--- config.mk ---
export PLATFORM = ihp-sg13g2
export DESIGN_NAME = if_id_stage
export DESIGN_NICKNAME = d
export VERILOG_FILES = /design/src/rtl/if_id_stage.sv
export SDC_FILE = /design/constraint.sdc
export NUM_CORES = 1
export LEC_CHECK = 0
export BUFFER_PORTS_ARGS = -buffer_cell sg13g2_buf_2
export CORE_ASPECT_RATIO = 0.5
export CORE_UTILIZATION = 48
export CTS_CLUSTER_DIAMETER = 60
export DETAILED_ROUTE_END_ITERATION = 8
export HOLD_SLACK_MARGIN = 0.05
export PLACE_DENSITY = 0.79
export SETUP_SLACK_MARGIN = 0.02
export SLEW_MARGIN = 20
export SYNTH_ARGS = -nofsm -noshare
export SYNTH_HDL_FRONTEND = slang
export SYNTH_SLANG_ARGS = --single-unit
--- constraint.sdc ---
create_clock -name clk -period 1.25 [get_ports clk]
set_clock_uncertainty 0.05 [all_clocks]
set_input_delay 0.125 -clock clk [delete_from_list [all_inputs] [get_ports clk]]
set_output_delay 0.125 -clock clk [all_outputs]
set_load 0.02 [all_outputs]
--- src/rtl/if_id_stage.sv ---
// Fetch stage and IF/ID pipeline register of the pipelined RV32I core.
// Holds PCF, drives the instruction-memory address and captures the fetched word for decode.
module if_id_stage #(
   parameter logic [31:0] RESET_PC = 32'h0000_0000,
   parameter logic [31:0] NOP_INST = 32'h0000_0013
) (
   input  logic        clk,
   input  logic        rst_n,
   input  logic        StallF,
   input  logic        StallD,
   input  logic        FlushD,
   input  logic        PCSrcE,
   input  logic [31:0] PCTargetE,
   output logic [31:0] ImemAddrF,
   input  logic [31:0] ImemRdataF,
   output logic [31:0] InstD,
   output logic [31:0] PCD,
   output logic [31:0] PCPlus4D,
   output logic        ValidD
);

   localparam int unsigned XLEN = 32;

   logic [XLEN-1:0] pcf_q, pcf_d;
   logic [XLEN-1:0] inst_d_q, inst_d_d;
   logic [XLEN-1:0] pc_d_q, pc_d_d;
   logic [XLEN-1:0] pc_plus4_d_q, pc_plus4_d_d;
   logic            valid_d_q, valid_d_d;
   logic [XLEN-1:0] pc_plus4_f;

   assign pc_plus4_f = pcf_q + XLEN'(4);

   // Next-PC select: redirect beats stall; redirect target is forced word-aligned.
   always_comb begin
      pcf_d = pc_plus4_f;
      if (PCSrcE) begin
         pcf_d = {PCTargetE[XLEN-1:2], 2'b00};
      end else if (StallF) begin
         pcf_d = pcf_q;
      end
   end

   // IF/ID register next state: flush inserts a bubble even while stalled.
   always_comb begin
      inst_d_d     = inst_d_q;
      pc_d_d       = pc_d_q;
      pc_plus4_d_d = pc_plus4_d_q;
      valid_d_d    = valid_d_q;
      if (FlushD) begin
         inst_d_d     = NOP_INST;
         pc_d_d       = '0;
         pc_plus4_d_d = '0;
         valid_d_d    = 1'b0;
      end else if (!StallD) begin
         inst_d_d     = ImemRdataF;
         pc_d_d       = pcf_q;
         pc_plus4_d_d = pc_plus4_f;
         valid_d_d    = 1'b1;
      end
   end

   always_ff @(posedge clk) begin
      if (!rst_n) begin
         pcf_q        <= RESET_PC;
         inst_d_q     <= NOP_INST;
         pc_d_q       <= '0;
         pc_plus4_d_q <= '0;
         valid_d_q    <= 1'b0;
      end else begin
         pcf_q        <= pcf_d;
         inst_d_q     <= inst_d_d;
         pc_d_q       <= pc_d_d;
         pc_plus4_d_q <= pc_plus4_d_d;
         valid_d_q    <= valid_d_d;
      end
   end

   assign ImemAddrF = pcf_q;
   assign InstD     = inst_d_q;
   assign PCD       = pc_d_q;
   assign PCPlus4D  = pc_plus4_d_q;
   assign ValidD    = valid_d_q;

endmodule
==> results.cfg, run 1 <==
[yosys]
share_of_the_synthesized_area_in_the_top_cell_type_pct = 54.1
synth_seq_area_share_pct = 54.1
postSynthRegisterBits = 123
post_synth_instance_area_um2 = 11100
synth_cell_type_count = 29
synthMostInstantiatedCell = nand2_1
synth_common_cells = 151 x nand2_1, 123 x dfrbpq_1, 113 x a21oi_1
synth_top_flop_cell = dfrbpq_1
synth_warnings = 1
yosys-top-cells-area = dfrbpq_1 54%, nand2_1 9.8%, a21oi_1 9.2%
post_synth.cell_area_avg_um2 = 16.6
synth_top_cell_by_area = dfrbpq_1
synthCells = 672

[flow_run]
cap_violations = 0

[setup_path]
critical_path_peak_fanout = 8
cpMaxStageDelayCell = nand4_1
critical_path_required_ns = 1.43
path_class = reg2reg
worstSetupEndpointType = register
crit-reg2reg-launch = ImemAddrF[12]
rr_worst_depth = 7
buf_inv_on_cp = 2
rrSetupSlack_ns = -0.19
crit_arrival_ns = 1.62
timing.critical_path.slowest_cell_delay_ns = 0.21
critical_path_cell_by_cell = nand4_1 > buf_1 > or3_1 > buf_8 > nor4_2 > xnor2_1 > a21oi_1
cp_top_family = simple AND/OR/NAND/NOR gates
r2r_end = PCPlus4D[23]
setup.worst_path.start_class = register

[min_path]
worst_hold_path_type = in2reg
hold_path_startpoint = StallD
hold_path_end = InstD[27]
holdPathStages = 4

[global_routing]
via_count_of_the_first_global_routing_pass = 6405
grt.total_usage_pct = 11.5
grt-ovfl-total = 0
initial_antenna_violation_count = 0
grt_start_max_net_pins = 17
grt_first_pass_wirelength_um = 46900

[timing]
fanout_violations = 1
rsz0062_at_grt = yes
slew_violations = 0
finalCritPeriodShare_pct = 115
max_freq_mhz = 695
slew-limit-headroom_pct = 88.0
fin_tns_setup_ns = -3.98
finalHoldViolCount = 0
worst_slew_pin_slew_ns = 0.301
final.min_clock_period_ns = 1.44
timing.final.ws_setup_ns = -0.188
setup_viol = 44

[status]
result_of_the_run = finished with violations
violated_checks = max-fanout violations, negative setup slack

[cts]
clockRootBuffer = buf_8
clkTransAtPathRegs_ns = 0.03
cts_made_buffers = 49
max-clock-path-buffers = 3
ctsHtreeMaxLevel = 5
cts_sinks = 123
tritoncts = done
insertion_delay_ns = 0.36

[route]
drc_violation_total_after_the_first_tritonroute_iteration = 626
post-route-drc-count = 0
wl_metal4_um = 2440
route.metal3.wl_um = 12100
drt_wl_cell_um = 28.0
drt_pre_antenna_iters = 5
totalWireLength_um = 32800
metal2_length_um = 18300
dr_total_vias = 6650
postRouteAntennaNets = 0
routed_via_density = 5.66

[die]
core.rowCount = 28
floorplan.initialDensity_pct = 48.9
die_area_um2 = 35700
die_x_um = 250
floorplan.die.height_um = 143
design.core.area_um2 = 22800
io_pins = 199
tap_cells = 0

[placement]
port_buffer_count = 190
post-dp-hpwl_um = 21400
place_congestion = 0.491
dp_cells = 1031

[final_layout]
antenna_cells = 0
final_layout_size_suffix_gt1_share_pct = 27.8
flow.area_growth_from_synthesis_pct = 54.6
final_cell_count_no_fill = 1174
filler_cell_count = 923
nNetsFinal = 1235

[pwr]
ir_worst_vdd_v = 0.0181
power.density_nw_per_um2 = 695
p_leak_nw = 502
flip-flops by register name, summed over array words and instances (netlist names):
register   flops
InstD         32
ImemAddrF     30
PCD           30
PCPlus4D      30
ValidD         1
area by class of cell:
type                            instances  area [µm²]  share of cell area (%)
Timing Repair Buffer                  390        4090                    23.7
Multi-Input combinational cell        466        4540                    26.4
Clock inverter                          5        27.2                   0.158
Tie cell                              129         936                    5.43
Inverter                                6        32.7                   0.190
Clock buffer                           55        1550                    8.98
Sequential cell                       123        6050                    35.1
where the power goes:
group / switching [mW] / internal, mW
Clock: 1.60 / 3.85
Combinational: 0.549 / 0.408
Sequential: 0.0605 / 5.51
worst register-to-register path, delay by kind of cell (launching register included):
kind                   cells  stage delay (ns)
AND/OR/NAND/NOR            3             0.55
buffers and inverters      2             0.24
flip-flops                 1             0.18
XOR/XNOR                   1             0.18
AO/OA/AOI/OAI              1             0.11
layout by cell type (no fill, tap or decap), types with 2 or more instances in the layout:
cell           instances
and3_1                 3
buf_8                 47
o21ai_1               53
dfrbpq_2              16
tiehi                123
xor2_1                28
buf_1                101
nor2_2                 2
nor4_2                 9
buf_2                208
a21oi_1              110
nand2_1              143
nand2b_1               6
buf_16                16
inv_1                 11
nor3_2                 8
and4_1                 3
nand2_2                9
xnor2_1               30
a21oi_2                3
nor2b_1                2
buf_4                  5
nand3b_1               2
tielo                  6
nor2_1                13
dfrbpq_1             107
nand4_1               10
dlygate4sd3_1         68
and2_1                11
nand3_1               16
cells by family after synthesis:
family          after synthesis  synth area share [%]
compound gates              166                  13.5
other cells                   2                 0.130
buf+inv                      81                  6.60
flops                       123                  54.1
xor+xnor                     58                  7.56
simple gates                242                  18.1
layer usage:
metal	up-vias	GRT usage, %	share of wire, %
Metal1	3207	-	-
Metal2	3083	32.0	56
Metal3	354	15.3	37
Metal4	6	0.693	7.4
Metal5	-	0	0.055
worst max path at each step:
stage,from,endpoint,slack [ns],cells past startpoint
6_report,ImemAddrF[12],PCPlus4D[23],-0.19,7
5_1_grt,ImemAddrF[5],ImemAddrF[14],-0.24,7
4_1_cts,ImemAddrF[5],PCPlus4D[22],-0.08,8
3_5_place_dp,ImemAddrF[5],ImemAddrF[28],-0.10,7
3_3_place_gp,ImemAddrF[5],PCPlus4D[21],-0.05,8
2_1_floorplan,ImemAddrF[9],ImemAddrF[29],-0.12,8
per-stage QoR:
stage               area (µm²)  utilization [%]  hold slack, ns  worst slack (ns)  power, mW
global route             17200             75.7          0.0961            -0.236       12.3
finish                   17200             75.7          0.0873            -0.188       12.0
CTS                      17000             74.8          0.0648           -0.0756       11.9
detailed placement       14200             62.2           0.235            -0.102       6.36
global placement         14200             62.2           0.232           -0.0518       6.34
floorplan                12300                -           0.189            -0.118       6.06
what timing repair did:
item | CTS | global route
gates resized for setup | 24 | 23
pin swaps | 17 | 28
hold endpoints to repair | 67 | 0
hold buffers | 68 | 0
setup buffers | 6 | 12
setup endpoints to repair | 38 | 49
Power figures use the tool's default switching activity.
==> run 2: changes to the inputs <==
Settings changed: GPL_TIMING_DRIVEN from default to 0.
==> run 2 against run 1 <==
The flow still finishes with violations (max-fanout violations, negative setup slack). Critical path depth rose by 2. Critical path type unchanged. Sequential share of layout area fell by 1.2 points. Routed wire length rose by 12%. Sequential power barely moved. Final area rose by 3.5%. Cell count rose by 2.6%. Die area did not move. Non-clock buffer count rose by 32. Register-to-register slack got worse by 0.13 ns.
==> results.cfg, run 2 (same netlist as run 1, synthesis figures left out) <==
[cts]
cts_sinks = 123
ctsHtreeMaxLevel = 5
insertion_delay_ns = 0.37
cts_made_buffers = 49
max-clock-path-buffers = 3
clkTransAtPathRegs_ns = 0.03
tritoncts = done
clockRootBuffer = buf_8

[setup_path]
critical_path_peak_fanout = 8
critical_path_required_ns = 1.44
timing.critical_path.slowest_cell_delay_ns = 0.21
rr_worst_depth = 9
rrSetupSlack_ns = -0.32
crit_arrival_ns = 1.76
cpMaxStageDelayCell = nand4_1
setup.worst_path.start_class = register
path_common_cell = buf_8
crit-reg2reg-launch = ImemAddrF[10]
worstSetupEndpointType = register
path_class = reg2reg
critical_path_cell_by_cell = buf_8 > nand4_1 > buf_1 > nor4_2 > buf_8 > buf_16 > nand3_1 > xor2_1 > a21oi_2
r2r_end = ImemAddrF[25]

[final_layout]
antenna_cells = 0
multi_input_area_um2 = 4580
final_layout_size_suffix_gt1_share_pct = 28.8
final_common_cell = buf_2
register_area_um2 = 6060
filler_cell_count = 868
largest_reg_flops = 32
nNetsFinal = 1267
flow.area_growth_from_synthesis_pct = 60.0
layout_common_cells = 208 x buf_2, 145 x nand2_1, 123 x tiehi

[die]
floorplan.die.height_um = 143
io_pins = 199
tap_cells = 0
core.rowCount = 28
die_area_um2 = 35700
design.core.area_um2 = 22800
floorplan.initialDensity_pct = 48.9
die_x_um = 250

[min_path]
hold_path_end = ImemAddrF[2]
worst_hold_path_type = in2reg
holdPathStages = 3
hold_path_startpoint = rst_n

[timing]
max_freq_mhz = 636
timing.final.ws_setup_ns = -0.323
fanout_violations = 1
hold-worst-slack_ns = 0.0690
finalCritPeriodShare_pct = 126
worst_slew_pin_slew_ns = 0.346
slew-limit-headroom_pct = 86.2
slew_violations = 0
setup_viol = 46
rsz0062_at_grt = yes
finalHoldViolCount = 0
final.min_clock_period_ns = 1.57

[pwr]
power.total_mw = 12.1
p_leak_nw = 480
power.density_nw_per_um2 = 678
ir_worst_vdd_v = 0.0128

[global_routing]
grt-ovfl-total = 0
grt.total_usage_pct = 12.5
grt_start_max_net_pins = 17
initial_antenna_violation_count = 0
grt_first_pass_wirelength_um = 50200
via_count_of_the_first_global_routing_pass = 6668

[placement]
post-dp-hpwl_um = 22800
place_worst_setup_slack_ns = -0.393
port_buffer_count = 186
place_congestion = 0.488

[route]
postRouteAntennaNets = 0
drc_violation_total_after_the_first_tritonroute_iteration = 839
metal2_length_um = 19400
post-route-drc-count = 0
wl_metal4_um = 3260
totalWireLength_um = 37000
drt_pre_antenna_iters = 5
drt_wl_cell_um = 30.7
routed_via_density = 5.88
route.metal3.wl_um = 14200
dr_total_vias = 7080

[flow_run]
cap_violations = 0

[status]
violated_checks = max-fanout violations, negative setup slack
result_of_the_run = finished with violations
## run 2: cell types whose count changed in the layout (fill, tap and decap cells not counted), sizes merged
cell / before / now
buf: 377 / 410
dlygate4sd3: 68 / 66
## run 2: per-layer routing
metal | global-route usage, % | share of wire (%)
Metal5 | 0 | 0.17
Metal4 | 0.996 | 8.8
Metal3 | 17.4 | 38
Metal2 | 33.7 | 53
## run 2: repair_timing
item | CTS | global route
hold endpoints to repair | 64 | 0
setup buffers | 31 | 23
hold buffers | 66 | 0
pin swaps | 45 | 27
resized for setup | 36 | 44
endpoints found under the setup margin | 46 | 97
## run 2: worst max path at each step
| stage | cells past startpoint | slack, ns | from | to |
|---|---|---|---|---|
| final | 9 | -0.32 | ImemAddrF[10] | ImemAddrF[25] |
| after global routing | 9 | -0.39 | ImemAddrF[10] | ImemAddrF[25] |
| after CTS | 10 | -0.19 | ImemAddrF[3] | ImemAddrF[29] |
| after detailed placement | 8 | -0.39 | ImemAddrF[9] | ImemAddrF[25] |
| after global placement | 8 | -0.22 | ImemAddrF[9] | PCPlus4D[21] |
| after floorplan | 8 | -0.12 | ImemAddrF[9] | ImemAddrF[29] |
## run 2: area by class of cell
type | count | share of cell area, %
sequential | 123 | 34.0
multi-input combinational | 466 | 25.7
timing repair buffer | 349 | 21.4
clock buffer | 54 | 8.64
tie | 129 | 5.25
buffer | 73 | 4.72
inverter | 6 | 0.183
clock inverter | 5 | 0.153
## run 2: where the power goes
part	internal [mW]	switching, mW
Clock	3.84	1.64
Sequential	5.51	0.0867
Combinational	0.445	0.568
Total	9.80	2.29
## run 2: metrics by stage
step                      TNS, ns  std cells  utilization (%)  instance area (µm²)
after floorplan             -1.63        799                -                12300
after global placement      -5.36        985             61.2                13900
after detailed placement   -12.88       1029             62.6                14300
after CTS                   -4.34       1183             76.4                17400
after global routing       -12.91       1205             78.3                17800
final                       -9.85       1205             78.3                17800
## run 2: worst max-delay path: cells and delay by family (launching register included)
family / cells / cell delay (ns)
AND/OR/NAND/NOR: 3 / 0.50
AO/OA/AOI/OAI: 1 / 0.09
flip-flops: 1 / 0.19
XOR/XNOR: 1 / 0.18
buffers and inverters: 4 / 0.44
==> run 3: changes to the inputs <==
Settings changed: CORE_UTILIZATION 48 to 53, PLACE_DENSITY 0.79 to 0.82.
Clock period 1.25 ns to 1.61 ns, I/O delays scaled along.
==> run 3 against run 2 <==
The run still ends with max-fanout violations, negative setup slack unresolved. Hold slack better by 0.021 ns. Global-route usage is 1.1 points higher. Clock power is 22% lower. Via count is 0.89% higher. Flip-flop and latch count stayed put. Fmax is 7.9% lower. Largest power group unchanged.
==> results.cfg, run 3 (same netlist as run 1, synthesis figures left out) <==
[route]
postRouteAntennaNets = 0
dr_total_vias = 7143
drt_pre_antenna_iters = 5
drc_violation_total_after_the_first_tritonroute_iteration = 861
routed_via_density = 6.16
totalWireLength_um = 37500
drt_wl_cell_um = 32.3
post-route-drc-count = 0

[timing]
slew_violations = 0
fin_tns_setup_ns = -0.0978
slew-limit-headroom_pct = 86.8
setup_viol = 1
timing.final.ws_setup_ns = -0.0978
finalCritPeriodShare_pct = 106
worst_slew_pin_slew_ns = 0.331
max_freq_mhz = 586
fanout_violations = 1
finalHoldViolCount = 0
final.min_clock_period_ns = 1.71

[placement]
place_congestion = 0.503
post-dp-hpwl_um = 22700
port_buffer_count = 186

[final_layout]
largest_reg_flops = 32
nNetsFinal = 1227
final_layout_size_suffix_gt1_share_pct = 23.6
flow.area_growth_from_synthesis_pct = 51.2
register_area_um2 = 6030
layout_common_cells = 197 x buf_2, 151 x nand2_1, 123 x tiehi
multi_input_area_um2 = 4400
antenna_cells = 0
final_common_cell = buf_2
filler_cell_count = 659
final_core_util_pct = 83.8

[global_routing]
grt_start_max_net_pins = 17
grt_first_pass_wirelength_um = 50900
initial_antenna_violation_count = 0
grt-ovfl-total = 0
via_count_of_the_first_global_routing_pass = 6543
grt.total_usage_pct = 13.6

[pwr]
ir_worst_vdd_v = 0.00930
power.density_nw_per_um2 = 554
p_leak_nw = 365

[cts]
cts_sinks = 123
tritoncts = done
insertion_delay_ns = 0.37
max-clock-path-buffers = 3
ctsHtreeMaxLevel = 5
clkTransAtPathRegs_ns = 0.03
cts_made_buffers = 49
clockRootBuffer = buf_8

[min_path]
holdPathStages = 4
hold_path_startpoint = PCSrcE
hold_path_end = ImemAddrF[5]
worst_hold_path_type = in2reg

[setup_path]
path_class = reg2reg
critical_path_required_ns = 1.78
rr_worst_depth = 6
cp_top_family = simple AND/OR/NAND/NOR gates
crit_arrival_ns = 1.88
r2r_end = ImemAddrF[28]
buf_inv_on_cp = 1
setup.worst_path.start_class = register
cpMaxStageDelayCell = nand4_1
critical_path_cell_by_cell = buf_4 > and4_1 > nand4_1 > nor4_1 > xnor2_1 > a21oi_1
worstSetupEndpointType = register
crit-reg2reg-launch = ImemAddrF[19]
rrSetupSlack_ns = -0.1
critical_path_peak_fanout = 7
timing.critical_path.slowest_cell_delay_ns = 0.33

[status]
result_of_the_run = finished with violations
violated_checks = max-fanout violations, negative setup slack

[die]
core.rowCount = 26
floorplan.initialDensity_pct = 55.4
tap_cells = 0
die_x_um = 240
io_pins = 199
die_area_um2 = 33000
design.core.area_um2 = 20100
floorplan.die.height_um = 138

[flow_run]
cap_violations = 0
==> run 3: power breakdown <==
group | internal, mW | switching (mW) | total (mW)
clock | 2.95 | 1.30 | 4.25
sequential | 4.27 | 0.0664 | 4.33
combinational | 0.313 | 0.437 | 0.749
total | 7.53 | 1.80 | 9.33
==> run 3: worst min-delay path, stage by stage <==
cell and delay, ns:
buf_1 0.14, nand2_1 0.06, o21ai_1 0.04, and2_1 0.07
==> run 3: area by class of cell <==
cell class / instances / area share [%]
Sequential cell: 123 / 35.8
Multi-Input combinational cell: 466 / 26.1
Buffer: 75 / 4.43
Inverter: 6 / 0.194
Timing Repair Buffer: 307 / 18.8
Clock buffer: 49 / 8.93
Tie cell: 129 / 5.56
Clock inverter: 5 / 0.162
==> run 3: worst max path at each step <==
stage / from / endpoint / slack, ns / cells past startpoint
2_1_floorplan: ImemAddrF[10] / ImemAddrF[29] / 0.20 / 8
3_3_place_gp: ImemAddrF[11] / PCPlus4D[23] / 0.12 / 6
3_5_place_dp: ImemAddrF[11] / ImemAddrF[30] / -0.11 / 7
4_1_cts: ImemAddrF[4] / ImemAddrF[11] / 0.03 / 8
5_1_grt: ImemAddrF[19] / ImemAddrF[28] / -0.25 / 6
6_report: ImemAddrF[19] / ImemAddrF[28] / -0.1 / 6
==> run 3: layer usage <==
layer / wire, µm / global-route usage, % / vias to the layer above
Metal3: 14100 / 18.4 / 557
Metal1: - / - / 3179
Metal4: 4270 / 1.48 / 23
Metal2: 19100 / 36.8 / 3384
Metal5: 107 / 0 / -
==> run 3: repair_timing <==
item                                    in CTS  in global routing
endpoints found under the setup margin      15                 27
hold buffers                                63                  0
hold endpoints to repair                    63                  0
gates resized for setup                      5                 17
pin swaps                                    3                  8
setup buffers                                5                  9
==> run 3: stage by stage <==
step	total power [mW]	std cells	instance area, µm²	hold WS [ns]	setup slack, ns
after global placement	4.90	985	13700	0.231	0.124
after global routing	9.55	1160	16800	0.0774	-0.246
final	9.33	1160	16800	0.0900	-0.0978
after floorplan	4.68	799	12100	0.225	0.200
after CTS	9.18	1151	16700	0.0585	0.0284
after detailed placement	4.94	1029	14100	0.237	-0.113
